### config.mk
export PLATFORM = asap7
export DESIGN_NAME = cmd_frame_decoder
export DESIGN_NICKNAME = d
export VERILOG_FILES = /design/src/rtl/cmd_frame_pkg.sv /design/src/rtl/cmd_gap_timer.sv /design/src/rtl/cmd_frame_decoder.sv
export SDC_FILE = /design/constraint.sdc
export NUM_CORES = 1
export LEC_CHECK = 0
export BUFFER_PORTS_ARGS = -buffer_cell BUFx4_ASAP7_75t_R
export CORE_MARGIN = 1.2
export CORE_UTILIZATION = 30
export CORNER = WC
export CTS_CLUSTER_DIAMETER = 5
export DETAILED_ROUTE_END_ITERATION = 10
export PLACE_DENSITY = 0.55
export SLEW_MARGIN = 5
export SYNTH_ARGS = -nofsm -noshare
export SYNTH_HDL_FRONTEND = slang
export SYNTH_SLANG_ARGS = --single-unit
### constraint.sdc
# times in ps, capacitances in fF
create_clock -name clk -period 530 [get_ports clk]
set_input_delay 26.5 -clock clk [delete_from_list [all_inputs] [get_ports clk]]
set_output_delay 26.5 -clock clk [all_outputs]
set_load 2 [all_outputs]
### src/rtl/cmd_frame_pkg.sv
// Shared state encoding, error codes and default frame constants for the command decoder.
// Latency: none, declarations only.
// Backpressure: none, declarations only.
package cmd_frame_pkg;

  // One-hot decoder states.
  typedef enum logic [4:0] {
    ST_HUNT  = 5'b00001,
    ST_HDR1  = 5'b00010,
    ST_BODY  = 5'b00100,
    ST_CHECK = 5'b01000,
    ST_OUT   = 5'b10000
  } state_e;

  // Error causes reported on err_code.
  localparam logic [2:0] ERR_NONE    = 3'd0;
  localparam logic [2:0] ERR_BAD_HDR = 3'd1;
  localparam logic [2:0] ERR_BAD_SUM = 3'd2;
  localparam logic [2:0] ERR_BAD_TRL = 3'd3;
  localparam logic [2:0] ERR_TIMEOUT = 3'd4;

  // Default framing bytes and board identity.
  localparam logic [7:0] DEF_HDR0     = 8'hEB;
  localparam logic [7:0] DEF_HDR1     = 8'h90;
  localparam logic [7:0] DEF_TRL0     = 8'h09;
  localparam logic [7:0] DEF_TRL1     = 8'hD7;
  localparam logic [7:0] DEF_BOARD_ID = 8'hAB;

endpackage

### src/rtl/cmd_gap_timer.sv
// Down-counter that flags expiry after CYCLES enabled cycles following a load.
// Latency: expire is combinational from the count; it rises in the CYCLES-th enabled cycle after load.
// Backpressure: none; clr dominates load, load dominates counting.
module cmd_gap_timer #(
  parameter int unsigned CYCLES = 1000
) (
  input  logic clk,
  input  logic rst_n,
  input  logic clr,
  input  logic load,
  input  logic en,
  output logic expire
);

  localparam int unsigned   W        = $clog2(CYCLES + 1);
  localparam logic [W-1:0]  LOAD_VAL = W'(CYCLES);
  localparam logic [W-1:0]  ONE      = W'(1);

  logic [W-1:0] cnt_q, cnt_d;

  // Idle at zero, reload on activity, otherwise run down towards zero.
  always_comb begin
    cnt_d = cnt_q;
    if (clr) begin
      cnt_d = '0;
    end else if (load) begin
      cnt_d = LOAD_VAL;
    end else if (en && (cnt_q != '0)) begin
      cnt_d = cnt_q - ONE;
    end
  end

  // Count register.
  always_ff @(posedge clk or negedge rst_n) begin
    if (!rst_n) begin
      cnt_q <= '0;
    end else begin
      cnt_q <= cnt_d;
    end
  end

  // Last enabled cycle of the window; the caller decides whether activity overrides it.
  assign expire = en && (cnt_q == ONE);

endmodule

### src/rtl/cmd_frame_decoder.sv
// Hunts for framed commands in a byte stream, validates trailer/checksum/ID and emits the command.
// Latency: last frame byte accepted in cycle N gives cmd_valid from cycle N+2.
// Backpressure: rx_ready drops during the check cycle and while a command waits for cmd_ready.
module cmd_frame_decoder
  import cmd_frame_pkg::*;
#(
  parameter int unsigned FRAME_LEN  = 8,
  parameter logic [7:0]  HDR0       = DEF_HDR0,
  parameter logic [7:0]  HDR1       = DEF_HDR1,
  parameter logic [7:0]  TRL0       = DEF_TRL0,
  parameter logic [7:0]  TRL1       = DEF_TRL1,
  parameter logic [7:0]  BOARD_ID   = DEF_BOARD_ID,
  parameter int unsigned GAP_CYCLES = 1000,
  parameter int unsigned CNT_W      = 16
) (
  input  logic                        clk,
  input  logic                        rst_n,
  input  logic [7:0]                  rx_data,
  input  logic                        rx_valid,
  output logic                        rx_ready,
  output logic                        cmd_valid,
  input  logic                        cmd_ready,
  output logic [7:0]                  cmd_opcode,
  output logic [(FRAME_LEN-6)*8-1:0]  cmd_arg,
  output logic                        err_valid,
  output logic [2:0]                  err_code,
  output logic [CNT_W-1:0]            frame_cnt,
  output logic [CNT_W-1:0]            err_cnt,
  output logic                        busy,
  input  logic                        clr_cnt
);

  localparam int unsigned      ARG_W    = (FRAME_LEN - 6) * 8;
  localparam int unsigned      BODY_W   = (FRAME_LEN - 3) * 8;  // frame bytes 3..FRAME_LEN-1
  localparam int unsigned      IDX_W    = $clog2(FRAME_LEN);
  localparam logic [IDX_W-1:0] IDX_ONE  = IDX_W'(1);
  localparam logic [IDX_W-1:0] IDX_FST  = IDX_W'(2);
  localparam logic [IDX_W-1:0] IDX_SUM  = IDX_W'(FRAME_LEN - 3);
  localparam logic [IDX_W-1:0] IDX_LAST = IDX_W'(FRAME_LEN - 1);
  localparam logic [CNT_W-1:0] CNT_ONE  = CNT_W'(1);

  state_e             state_q, state_d;
  logic [IDX_W-1:0]   idx_q, idx_d;
  logic [7:0]         sum_q, sum_d;
  logic [BODY_W-1:0]  body_q, body_d;
  logic               cmd_valid_q, cmd_valid_d;
  logic [7:0]         cmd_opcode_q, cmd_opcode_d;
  logic [ARG_W-1:0]   cmd_arg_q, cmd_arg_d;
  logic               err_valid_q, err_valid_d;
  logic [2:0]         err_code_q, err_code_d;
  logic [CNT_W-1:0]   frame_cnt_q, frame_cnt_d;
  logic [CNT_W-1:0]   err_cnt_q, err_cnt_d;

  logic               rx_fire, frame_inc, gap_en, gap_clr, gap_expire, timeout;
  logic [7:0]         f_id, f_op, f_trl0, f_trl1;
  logic [ARG_W-1:0]   f_arg;

  assign rx_ready = (state_q == ST_HUNT) || (state_q == ST_HDR1) || (state_q == ST_BODY);
  assign rx_fire  = rx_valid && rx_ready;
  assign busy     = (state_q != ST_HUNT);

  // Body bytes shift in from the top, so after the last byte byte 3 sits in the LSBs.
  assign f_id   = body_q[7:0];
  assign f_op   = body_q[15:8];
  assign f_trl0 = body_q[BODY_W-9 -: 8];
  assign f_trl1 = body_q[BODY_W-1 -: 8];

  // Argument bytes 5..FRAME_LEN-3 packed from the LSB; the port has one spare top byte kept zero.
  always_comb begin
    f_arg = '0;
    for (int i = 0; i < int'(FRAME_LEN) - 7; i++) begin
      f_arg[i*8 +: 8] = body_q[16 + i*8 +: 8];
    end
  end

  // The gap window runs only while a frame is partially received.
  assign gap_en  = (state_q == ST_HDR1) || (state_q == ST_BODY);
  assign gap_clr = !((state_d == ST_HDR1) || (state_d == ST_BODY));
  assign timeout = gap_expire && !rx_fire;

  cmd_gap_timer #(
    .CYCLES (GAP_CYCLES)
  ) u_gap_timer (
    .clk    (clk),
    .rst_n  (rst_n),
    .clr    (gap_clr),
    .load   (rx_fire),
    .en     (gap_en),
    .expire (gap_expire)
  );

  // Frame FSM: header hunt, body capture, one-cycle check, command hold.
  always_comb begin
    state_d      = state_q;
    idx_d        = idx_q;
    sum_d        = sum_q;
    body_d       = body_q;
    cmd_valid_d  = cmd_valid_q;
    cmd_opcode_d = cmd_opcode_q;
    cmd_arg_d    = cmd_arg_q;
    err_valid_d  = 1'b0;
    err_code_d   = ERR_NONE;
    frame_inc    = 1'b0;
    case (state_q)
      ST_HUNT: begin
        if (rx_fire && (rx_data == HDR0)) state_d = ST_HDR1;
      end
      ST_HDR1: begin
        if (rx_fire) begin
          if (rx_data == HDR1) begin
            state_d = ST_BODY;
            idx_d   = IDX_FST;
            sum_d   = 8'h00;
          end else if (rx_data != HDR0) begin
            state_d     = ST_HUNT;
            err_valid_d = 1'b1;
            err_code_d  = ERR_BAD_HDR;
          end
        end else if (timeout) begin
          state_d     = ST_HUNT;
          err_valid_d = 1'b1;
          err_code_d  = ERR_TIMEOUT;
        end
      end
      ST_BODY: begin
        if (rx_fire) begin
          body_d = {rx_data, body_q[BODY_W-1:8]};
          if (idx_q <= IDX_SUM) sum_d = sum_q + rx_data;
          idx_d = idx_q + IDX_ONE;
          if (idx_q == IDX_LAST) state_d = ST_CHECK;
        end else if (timeout) begin
          state_d     = ST_HUNT;
          err_valid_d = 1'b1;
          err_code_d  = ERR_TIMEOUT;
        end
      end
      ST_CHECK: begin
        state_d = ST_HUNT;
        if ((f_trl0 != TRL0) || (f_trl1 != TRL1)) begin
          err_valid_d = 1'b1;
          err_code_d  = ERR_BAD_TRL;
        end else if (sum_q != 8'h00) begin
          err_valid_d = 1'b1;
          err_code_d  = ERR_BAD_SUM;
        end else if (f_id == BOARD_ID) begin
          state_d      = ST_OUT;
          cmd_valid_d  = 1'b1;
          cmd_opcode_d = f_op;
          cmd_arg_d    = f_arg;
          frame_inc    = 1'b1;
        end
      end
      ST_OUT: begin
        if (cmd_ready) begin
          cmd_valid_d = 1'b0;
          state_d     = ST_HUNT;
        end
      end
      default: state_d = ST_HUNT;
    endcase
  end

  // Saturating statistics; a clear wins over a same-cycle increment.
  always_comb begin
    frame_cnt_d = frame_cnt_q;
    err_cnt_d   = err_cnt_q;
    if (clr_cnt) begin
      frame_cnt_d = '0;
      err_cnt_d   = '0;
    end else begin
      if (frame_inc && (frame_cnt_q != '1)) frame_cnt_d = frame_cnt_q + CNT_ONE;
      if (err_valid_d && (err_cnt_q != '1)) err_cnt_d = err_cnt_q + CNT_ONE;
    end
  end

  // State and output registers; reset drops any partial frame.
  always_ff @(posedge clk or negedge rst_n) begin
    if (!rst_n) begin
      state_q      <= ST_HUNT;
      idx_q        <= '0;
      sum_q        <= '0;
      body_q       <= '0;
      cmd_valid_q  <= 1'b0;
      cmd_opcode_q <= '0;
      cmd_arg_q    <= '0;
      err_valid_q  <= 1'b0;
      err_code_q   <= ERR_NONE;
      frame_cnt_q  <= '0;
      err_cnt_q    <= '0;
    end else begin
      state_q      <= state_d;
      idx_q        <= idx_d;
      sum_q        <= sum_d;
      body_q       <= body_d;
      cmd_valid_q  <= cmd_valid_d;
      cmd_opcode_q <= cmd_opcode_d;
      cmd_arg_q    <= cmd_arg_d;
      err_valid_q  <= err_valid_d;
      err_code_q   <= err_code_d;
      frame_cnt_q  <= frame_cnt_d;
      err_cnt_q    <= err_cnt_d;
    end
  end

  assign cmd_valid  = cmd_valid_q;
  assign cmd_opcode = cmd_opcode_q;
  assign cmd_arg    = cmd_arg_q;
  assign err_valid  = err_valid_q;
  assign err_code   = err_code_q;
  assign frame_cnt  = frame_cnt_q;
  assign err_cnt    = err_cnt_q;

endmodule

==> results of run 1 <==
## kinds of logic (layout without fill, tap and decap cells)
kind of cell	after synthesis	count (layout)	share of synthesized area
buffers and inverters	146	306	0.0869
DFF	119	119	0.493
AOI/OAI and AO/OA	150	150	0.184
other	2	127	0.000957
adders and majority gates	7	7	0.0140
and+or+nand+nor	192	192	0.198
xor gates and xnor gates	13	13	0.0228
## through the flow
stage	cell area [µm²]	power (mW)	util	hold WS (ps)
finish	118	0.509	0.394	2.67
floorplan	97.5	0.246	-	-16.3
global route	118	0.527	0.394	2.20
detailed placement	110	0.278	0.365	54.5
CTS	117	0.512	0.390	1.35
global placement	110	0.278	0.365	54.4
## worst min-delay path, stage by stage
cell,delay (ps)
BUFx2,23
BUFx4,41
INVx1,35
OAI22x1,21
## how the worst max path moves through the flow
stage,slack (ps),startpoint,endpoint
3_5_place_dp,-18,sum_q[0]$_DFFE_PN0P_,sum_q[7]$_DFFE_PN0P_
6_report,-24,sum_q[0]$_DFFE_PN0P_,sum_q[6]$_DFFE_PN0P_
4_1_cts,-21,sum_q[0]$_DFFE_PN0P_,sum_q[7]$_DFFE_PN0P_
3_3_place_gp,-15,sum_q[0]$_DFFE_PN0P_,sum_q[7]$_DFFE_PN0P_
2_1_floorplan,-63,err_cnt[0]$_DFFE_PN0P_,err_cnt[8]$_DFFE_PN0P_
5_1_grt,-44,sum_q[0]$_DFFE_PN0P_,sum_q[6]$_DFFE_PN0P_
## metal layers
layer | GRT usage | share of wire | vias to the layer above
M7 | 0 | 0 | -
M6 | 0 | 0 | 0
M5 | 0.0150 | 0.026 | 0
M4 | 0.0159 | 0.071 | 54
M3 | 0.107 | 0.46 | 273
M2 | 0.150 | 0.44 | 3616
M1 | - | - | 2520
## area by class of cell
| type | count | area, µm² | share of cell area |
|---|---|---|---|
| Multi-Input combinational cell | 362 | 38.9 | 0.328 |
| Tap cell | 128 | 3.73 | 0.0315 |
| Sequential cell | 119 | 45.1 | 0.381 |
| Timing Repair Buffer | 178 | 15.7 | 0.133 |
| Tie cell | 127 | 5.55 | 0.0469 |
| Clock buffer | 24 | 4.51 | 0.0380 |
| Clock inverter | 8 | 0.714 | 0.00603 |
| Inverter | 96 | 4.20 | 0.0354 |
## sequential cells by signal, summed over array words and instances, names as in the netlist
name and flops:
cmd_valid 1, idx_q 3, sum_q 8, cmd_arg 8
state_q 5, u_gap_timer.cnt_q 10, err_cnt 16, err_valid 1
frame_cnt 16, body_q 40, cmd_opcode 8, err_code 3
## power groups by stage
stage	Sequential, mW	Clock, mW	Combinational, mW
CTS	0.152	0.234	0.125
global route	0.153	0.242	0.133
detailed placement	0.156	0	0.122
finish	0.152	0.231	0.125
floorplan	0.156	0	0.0904
global placement	0.156	0	0.123
## timing repair
action	in CTS	in global routing
hold endpoints to repair	89	0
setup buffers	1	17
gates cloned	0	0
hold buffers	25	0
pin swaps	3	2
endpoints found under the setup margin	5	22
## cells in the final DEF, fill, tap and decap left out, types with 14 or more instances in the layout
master       netlist  routed
BUFx2             47      98
INVx1             96      96
BUFx10             0      20
AOI21x1           44      44
OA21x2            31      31
AO21x1            38      38
AND3x1            58      55
DFFASRHQNx1      119     119
NOR2x1            26      26
AND2x2            18      18
NAND2x1           20      19
BUFx4              0      67
OR4x1             16      16
TIEHIx1            1     119
AND4x1            16      14
==> flow_summary.toml, run 1 <==
[status]
status = "finished, violations left"
violations = "negative setup slack"

[clock_network]
insertion_delay_ps = 123
cts_buffers = 17
path_clk_slew_ps = 21
cts_sinks = 119
cts_buffer_depth = 2
cts_tree = "built"
htreeDepth = 4
cts-root-buf = "BUFx4"

[cells_and_area]
fill_cells = 1546
post_layout_nonfiller_instances = 1042
antenna_cells = 0
drive_above_1_share = 0.330
nets = 919
syn2layout_area_growth_pct = 29.6

[worst_setup_path]
worstPathRequired_ps = 619
reg2reg_from = "sum_q[0]$_DFFE_PN0P_"
max_stage_delay_ps = 87
cp.arrival_ps = 643
crit_top_cell = "FAx1"
end_kind = "register"
cp_num_cells = 11
reg2reg_depth = 11
r2r_end = "sum_q[6]$_DFFE_PN0P_"
critPathSlowestCell = "DFFASRHQNx1"
start_kind = "register"
critPathMaxFanout = 2
crit_family = "adder cells"
ff2ff_setup_slack_ps = -24
critical_path_buf_inv_count = 2
worstSetupPathType = "register to register"
path_cells = "INVx1 > NAND2x1 > FAx1 > MAJx2 > MAJx2 > FAx1 > INVx1 > FAx1 > FAx1 > AND4x1 > AO21x1"

[pwr]
power.share.combinational = 0.246
seq_power_share = 0.299
p_clk_frac = 0.454
p_sw_frac = 0.307
switchingPower_uw = 156
p_leak_nw = 1480
p_int_uw = 351
ir_worst_vdd_mv = 1.65
pwr_density_cell_nw_per_um2 = 4300

[drt]
drc = 0
wl_m3_um = 856
drtPass1Iterations = 4
routed_wl_um = 1860
m4_length_um = 132
wl_per_cell_um = 1.78
m2_length_um = 821
viasPerCell = 6.20
drtIter0Drc = 115
vias = 6463
antenna_left = 0

[floorplan]
die_h_um = 19.9
start_util = 0.304
dieArea_um2 = 394
fp.dieW_um = 19.9
io_pins = 76
rows = 64
core_um2 = 300

[grt]
grt_pass1_vias = 5868
grt_pass1_wl_um = 2980
grt_max_degree = 66
grtUsageTotal = 0.0586
grt-ovfl-total = 0

[logic_synthesis]
ys_ff_latch = 119
yosys.area.top_type = "DFFASRHQNx1"
yosys.area.top_type_share = 0.493
netlist_instances = 629
synthTopCellsByCount = "DFFASRHQNx1, INVx1, AND3x1"
synthArstFlopShare = 1.00
synthDistinctLibCells = 37
synth_ff_type = "DFFASRHQNx1"
yosys_warnings = 1
ys_seq_area_frac = 0.493
yosysMostFrequentCell = "DFFASRHQNx1"
synth.avg_cell_area_um2 = 0.145
synth_area_um2 = 91.4
synth_area_leaders = "DFFASRHQNx1, AOI21x1, AND3x1"

[placement]
gp_congestion = 0.521
pre_cts_ws_ps = -18.0
dp_cells = 967
portBuffers = 67
place_hpwl_um = 1370

[sta]
fin_skew_ps = 8.38
timing.final.ws_setup_ps = -23.9
fmax_mhz = 1810
period_minus_slack_ps = 554
tns_ps = -47.1
worst_slew_pin_slew_ps = 168
slew_headroom = 0.476
rsz0062_at_grt = "true"
fin_crit_sh = 1.05
hold_viol = 0
finalSetupViolCount = 3
maxSlewViolCount = 0

[worst_hold_path]
min_to = "state_q[2]$_DFF_PN0_"
holdPathStages = 4
hp-class = "input pin to register"
hold_start = "rx_valid"

[run]
drv_cap = 0
Note: power is estimated with default switching activity, not from simulation.
==> inputs of run 2 (changes only) <==
--- a/config.mk
+++ b/config.mk
@@ -15,4 +15,6 @@
 export SLEW_MARGIN = 5
 export SYNTH_ARGS = -nofsm -noshare
 export SYNTH_HDL_FRONTEND = slang
+export SYNTH_HIERARCHICAL = 1
+export SYNTH_MINIMUM_KEEP_SIZE = 0
 export SYNTH_SLANG_ARGS = --single-unit
==> run 2 against run 1 <==
The flow still finishes with violations (negative setup slack). First-iteration DRC count up 60%. Sequential power about the same. Clock power increased by 3%. Count of clock-buffer cells in the layout is 3 higher. Hold slack gained 1.1 ps. Wire length grew 3.8%. Combinational power fell by 6%. Fmax down 0.49%. Via count rose by 3.4%. Synthesized cell count increased by 2.1%. Flip-flop and latch count stayed put. Utilization is 0.56 points higher.
==> flow_summary.toml, run 2 <==
[pwr]
power.share.combinational = 0.233
pwr_density_cell_nw_per_um2 = 4220
p_leak_nw = 1500
p_int_uw = 353
switchingPower_uw = 154
ir_worst_vdd_mv = 2.07
seq_power_share = 0.297
p_clk_frac = 0.470
p_sw_frac = 0.302
total_power_uw = 509

[grt]
grtUsageTotal = 0.0615
grt_pass1_vias = 6179
grt-ovfl-total = 0
grt_max_degree = 66
grt_pass1_wl_um = 3090

[logic_synthesis]
synthTopCellsByCount = "DFFASRHQNx1, INVx1, AND3x1"
synth_area_leaders = "DFFASRHQNx1, AND3x1, INVx1"
netlist_instances = 642
yosys.area.top_type = "DFFASRHQNx1"
yosys_warnings = 33
yosysMostFrequentCell = "DFFASRHQNx1"
synthDistinctLibCells = 40
synth_ff_type = "DFFASRHQNx1"
synth.avg_cell_area_um2 = 0.144
ys_seq_area_frac = 0.489
synth_area_um2 = 92.2
yosys.area.top_type_share = 0.489
synthArstFlopShare = 1.00
ys_ff_latch = 119

[worst_setup_path]
cp.arrival_ps = 654
worstSetupPathType = "register to register"
reg2reg_from = "sum_q[0]$_DFFE_PN0P_"
critPathMaxFanout = 2
end_kind = "register"
worstPathRequired_ps = 628
reg2reg_depth = 11
r2r_end = "sum_q[7]$_DFFE_PN0P_"
critPathLaunch = "sum_q[0]$_DFFE_PN0P_"
ff2ff_setup_slack_ps = -27
start_kind = "register"

[cells_and_area]
drive_above_1_share = 0.339
antenna_cells = 0
nets = 944
multi_input_area_um2 = 39.9
regMostFlops = "body_q"
regArea_um2 = 45.1
syn2layout_area_growth_pct = 30.7
largest_register_ffs = 40
fill_cells = 1571
layout.cells.most_common_list = "DFFASRHQNx1, TIEHIx1, BUFx2"

[status]
status = "finished, violations left"
violations = "negative setup slack"

[clock_network]
path_clk_slew_ps = 22
cts_buffer_depth = 2
insertion_delay_ps = 125
cts_tree = "built"
cts-root-buf = "BUFx4"
cts_sinks = 119
htreeDepth = 4
cts_buffers = 17

[sta]
slew_headroom = 0.443
worst_slew_pin_slew_ps = 178
fin_crit_sh = 1.05
period_minus_slack_ps = 557
maxSlewViolCount = 0
timing.final.ws_setup_ps = -26.6
finalSetupViolCount = 21
whs_ps = 3.74
hold_viol = 0
fmax_mhz = 1800
rsz0062_at_grt = "true"
fin_skew_ps = 10.5

[drt]
vias = 6683
routed_wl_um = 1930
antenna_left = 0
drtPass1Iterations = 4
wl_per_cell_um = 1.81
viasPerCell = 6.26
drtIter0Drc = 184
drc = 0

[floorplan]
core_um2 = 301
die_h_um = 19.9
fp.dieW_um = 19.9
dieArea_um2 = 397
start_util = 0.306
rows = 64
io_pins = 76

[placement]
place_hpwl_um = 1380
pre_cts_ws_ps = -24.4
portBuffers = 67
gp_congestion = 0.539

[run]
drv_cap = 0

[worst_hold_path]
hp-class = "input pin to asynchronous set/reset pin"
[run 2: changes by cell type in the layout (fill, tap and decap cells not counted), sizes merged, moves of 5 or more]
| cell | change |
|---|---|
| AOI211 | -5 |
| OA21 | +7 |
| NOR2 | +5 |
| NAND2 | +22 |
| BUF | +11 |
| OR5 | +7 |
| AOI21 | -7 |
| OR2 | -5 |
| OA211 | -5 |
[run 2: per-stage QoR]
step                      std cells  area [µm²]  utilization  TNS (ps)
after floorplan                 766        98.4            -     -1250
after global placement          994         111        0.369     -82.7
after detailed placement        994         111        0.369      -198
after CTS                      1060         120        0.397      -135
after global routing           1067         121        0.400      -591
final                          1067         121        0.400      -210
[run 2: logic make-up after synthesis]
logic type,synth area share
simple gates,0.218
fa+ha+maj,0.0145
buf+inv,0.0870
other cells,0.00142
flops,0.489
xor+xnor,0.0209
compound gates,0.169
[run 2: worst max-delay path, cell delays in order (launching register included)]
cell	delay (ps)
DFFASRHQNx1	87
INVx1	20
AND2x2	36
MAJx2	43
MAJx2	44
MAJx2	43
MAJx2	46
FAx1	47
FAx1	41
XOR2x2	61
AND3x1	37
AO21x1	24
[run 2: what timing repair did]
item,4_1_cts,5_1_grt
hold endpoints to repair,94,2
hold buffers,28,2
setup buffers,7,6
pin swaps,18,12
setup endpoints to repair,32,38
[run 2: cell type report]
type,count,share of cell area
inverters,102,0.0370
clock buffers,27,0.0420
well taps,128,0.0310
repair buffers,186,0.136
clock inverters,4,0.00266
flip-flops and latches,119,0.374
multi-input cells,374,0.331
tie cells,127,0.0461
[run 2: routing by layer]
layer / routed length (µm) / global-route usage
M7: 0 / 0
M6: 0 / 0
M5: 61 / 0.0194
M4: 129 / 0.0175
M3: 929 / 0.119
M2: 808 / 0.145
[run 2: power by group through the flow]
stage               combinational [mW]  sequential, mW  clock [mW]
finish                           0.118           0.151       0.239
global route                     0.125           0.152       0.251
CTS                              0.118           0.151       0.243
detailed placement               0.111           0.154           0
global placement                 0.111           0.154           0
floorplan                       0.0858           0.157           0
[run 2: how the worst max path moves through the flow]
stage | cells past startpoint | slack, ps | end
final | 11 | -27 | sum_q[7]$_DFFE_PN0P_
after global routing | 11 | -41 | sum_q[7]$_DFFE_PN0P_
after detailed placement | 11 | -24 | sum_q[7]$_DFFE_PN0P_
after global placement | 11 | -18 | sum_q[7]$_DFFE_PN0P_
after CTS | 11 | -21 | sum_q[7]$_DFFE_PN0P_
after floorplan | 13 | -80 | u_gap_timer/cnt_q[3]$_DFFE_PN0P_
==> inputs of run 3 (changes only) <==
--- a/config.mk
+++ b/config.mk
@@ -11,7 +11,7 @@
 export CORNER = WC
 export CTS_CLUSTER_DIAMETER = 5
 export DETAILED_ROUTE_END_ITERATION = 10
-export PLACE_DENSITY = 0.55
+export PLACE_DENSITY = 0.53
 export SLEW_MARGIN = 5
 export SYNTH_ARGS = -nofsm -noshare
 export SYNTH_HDL_FRONTEND = slang
==> constraint.sdc (replaced) <==
# times in ps, capacitances in fF
create_clock -name clk -period 590 [get_ports clk]
set_input_delay 29.5 -clock clk [delete_from_list [all_inputs] [get_ports clk]]
set_output_delay 29.5 -clock clk [all_outputs]
set_load 2 [all_outputs]
==> run 3 against run 2 <==
The flow now finishes without violations. Non-clock buffer count fell by 55. Hold slack improved by 3.2 ps. First-iteration DRC count fell by 31%. Cell area fell by 3.7%. Utilization fell by 1.5 points. Clock skew fell by 1.9 ps. Critical path type unchanged. Largest cell class unchanged. Largest power group unchanged.
==> flow_summary.toml, run 3 (synthesis gave the netlist of run 2 again) <==
[status]
status = "finished clean"

[cells_and_area]
layout.cells.most_common_list = "DFFASRHQNx1, TIEHIx1, INVx1"
largest_register_ffs = 40
regMostFlops = "body_q"
drive_above_1_share = 0.286
antenna_cells = 0
nets = 889
final_area_um2 = 116
syn2layout_area_growth_pct = 25.9

[sta]
fmax_mhz = 1720
slew_headroom = 0.366
fin_crit_sh = 0.985
finalSetupViolCount = 0
rsz0062_at_grt = "true"
period_minus_slack_ps = 581
hold_viol = 0
maxSlewViolCount = 0
fin_skew_ps = 8.55
tns_ps = 0
worst_slew_pin_slew_ps = 203

[floorplan]
die_h_um = 19.9
rows = 64
fp.dieW_um = 19.9
dieArea_um2 = 397
core_um2 = 301
start_util = 0.306
io_pins = 76

[grt]
grt_max_degree = 61
grt-ovfl-total = 0
grt_pass1_vias = 5915
grtUsageTotal = 0.0595
grt_pass1_wl_um = 3000

[worst_hold_path]
hold_start = "rx_valid"
hp-class = "input pin to register"

[worst_setup_path]
cp.arrival_ps = 672
critPathLaunch = "sum_q[0]$_DFFE_PN0P_"
worstPathRequired_ps = 681
worstSetupPathType = "register to register"
path_cells = "INVx1 > AND2x2 > MAJx2 > MAJx2 > MAJx2 > MAJx2 > FAx1 > FAx1 > XOR2x2 > AND3x1 > AO21x1"
end_kind = "register"
critPathSlowestCell = "DFFASRHQNx1"
reg2reg_from = "sum_q[0]$_DFFE_PN0P_"
crit_top_cell = "MAJx2"
max_stage_delay_ps = 93
critPathMaxFanout = 3
start_kind = "register"

[pwr]
p_leak_nw = 1340
ir_worst_vdd_mv = 1.61
pwr_density_cell_nw_per_um2 = 3760

[drt]
vias = 6455
antenna_left = 0
viasPerCell = 6.37
drtPass1Iterations = 3
wl_per_cell_um = 1.86
drc = 0
routed_wl_um = 1890
drtIter0Drc = 127

[placement]
portBuffers = 67
place_area_um2 = 108
place_hpwl_um = 1360
gp_congestion = 0.531

[clock_network]
cts-root-buf = "BUFx4"
insertion_delay_ps = 124
path_clk_slew_ps = 24
cts_tree = "built"
cts_sinks = 119
htreeDepth = 4
cts_buffers = 17
cts_buffer_depth = 2

[run]
drv_cap = 0
[run 3: cell types whose count changed in the layout (fill, tap and decap cells not counted), moves of 4 or more]
cell / change
BUFx2: -43
BUFx6f: -7
BUFx3: -6
BUFx10: -5
CKINVDCx5p33: +4
[run 3: layout make-up]
| type | instances | area [µm²] |
|---|---|---|
| clock inverter | 15 | 2.90 |
| fill | 1519 | 185 |
| tie | 127 | 5.55 |
| multi-input combinational | 374 | 39.2 |
| timing repair buffer | 131 | 11.8 |
| tap | 128 | 3.73 |
| inverter | 102 | 4.46 |
| clock buffer | 17 | 3.37 |
| sequential | 119 | 45.1 |
[run 3: power by group]
part / leakage (nW) / switching [mW] / internal, mW / total (mW)
Combinational: 983 / 0.0545 / 0.0390 / 0.0945
Sequential: 262 / 0.00605 / 0.132 / 0.138
Clock: 97.8 / 0.0962 / 0.108 / 0.204
Total: 1340 / 0.157 / 0.278 / 0.436
[run 3: through the flow]
step | std cells | worst slack, ps | util | power [mW] | hold WS [ps]
finish | 1013 | 9.12 | 0.385 | 0.436 | 6.91
global route | 1013 | -6.05 | 0.385 | 0.452 | 2.91
CTS | 1009 | 12.2 | 0.384 | 0.440 | 1.03
detailed placement | 951 | 18.6 | 0.357 | 0.233 | 55.4
global placement | 951 | 27.6 | 0.357 | 0.233 | 55.0
floorplan | 766 | -20.6 | - | 0.218 | -13.3
[run 3: what timing repair did]
item,CTS,global route
hold buffers,26,3
setup endpoints to repair,0,1
endpoints found under the hold margin,86,8
setup buffers,0,1
[run 3: worst max-delay path, delay by kind of cell (launching register included)]
family                     cells  cell delay [ps]
xor gates and xnor gates       1               61
buffers and inverters          1               22
adders and majority gates      6              273
DFF                            1               93
and+or+nand+nor                2               73
AOI/OAI and AO/OA              1               25
[run 3: metal layers]
layer  vias to the layer above  wire length [µm]  global-route usage
M1                        2471                 -                   -
M2                        3650               815               0.144
M3                         277               890               0.112
M4                          57               127              0.0186
M5                           0                54              0.0172
M6                           0                 0                   0
M7                           -                 0                   0
[run 3: path summary, 6_finish.rpt]
kind                            cells after the start                         to  slack (ps)
worst max-delay path                               11       sum_q[7]$_DFFE_PN0P_           9
min in group asynchronous                           5  cmd_opcode[4]$_DFFE_PN0P_          16
max in group asynchronous                           5       state_q[0]$_DFF_PN1_         488
worst min-delay path                                3     body_q[20]$_DFFE_PN0P_           7
worst min register to register                      1      body_q[7]$_DFFE_PN0P_          83
worst max register to register                     11       sum_q[7]$_DFFE_PN0P_           9
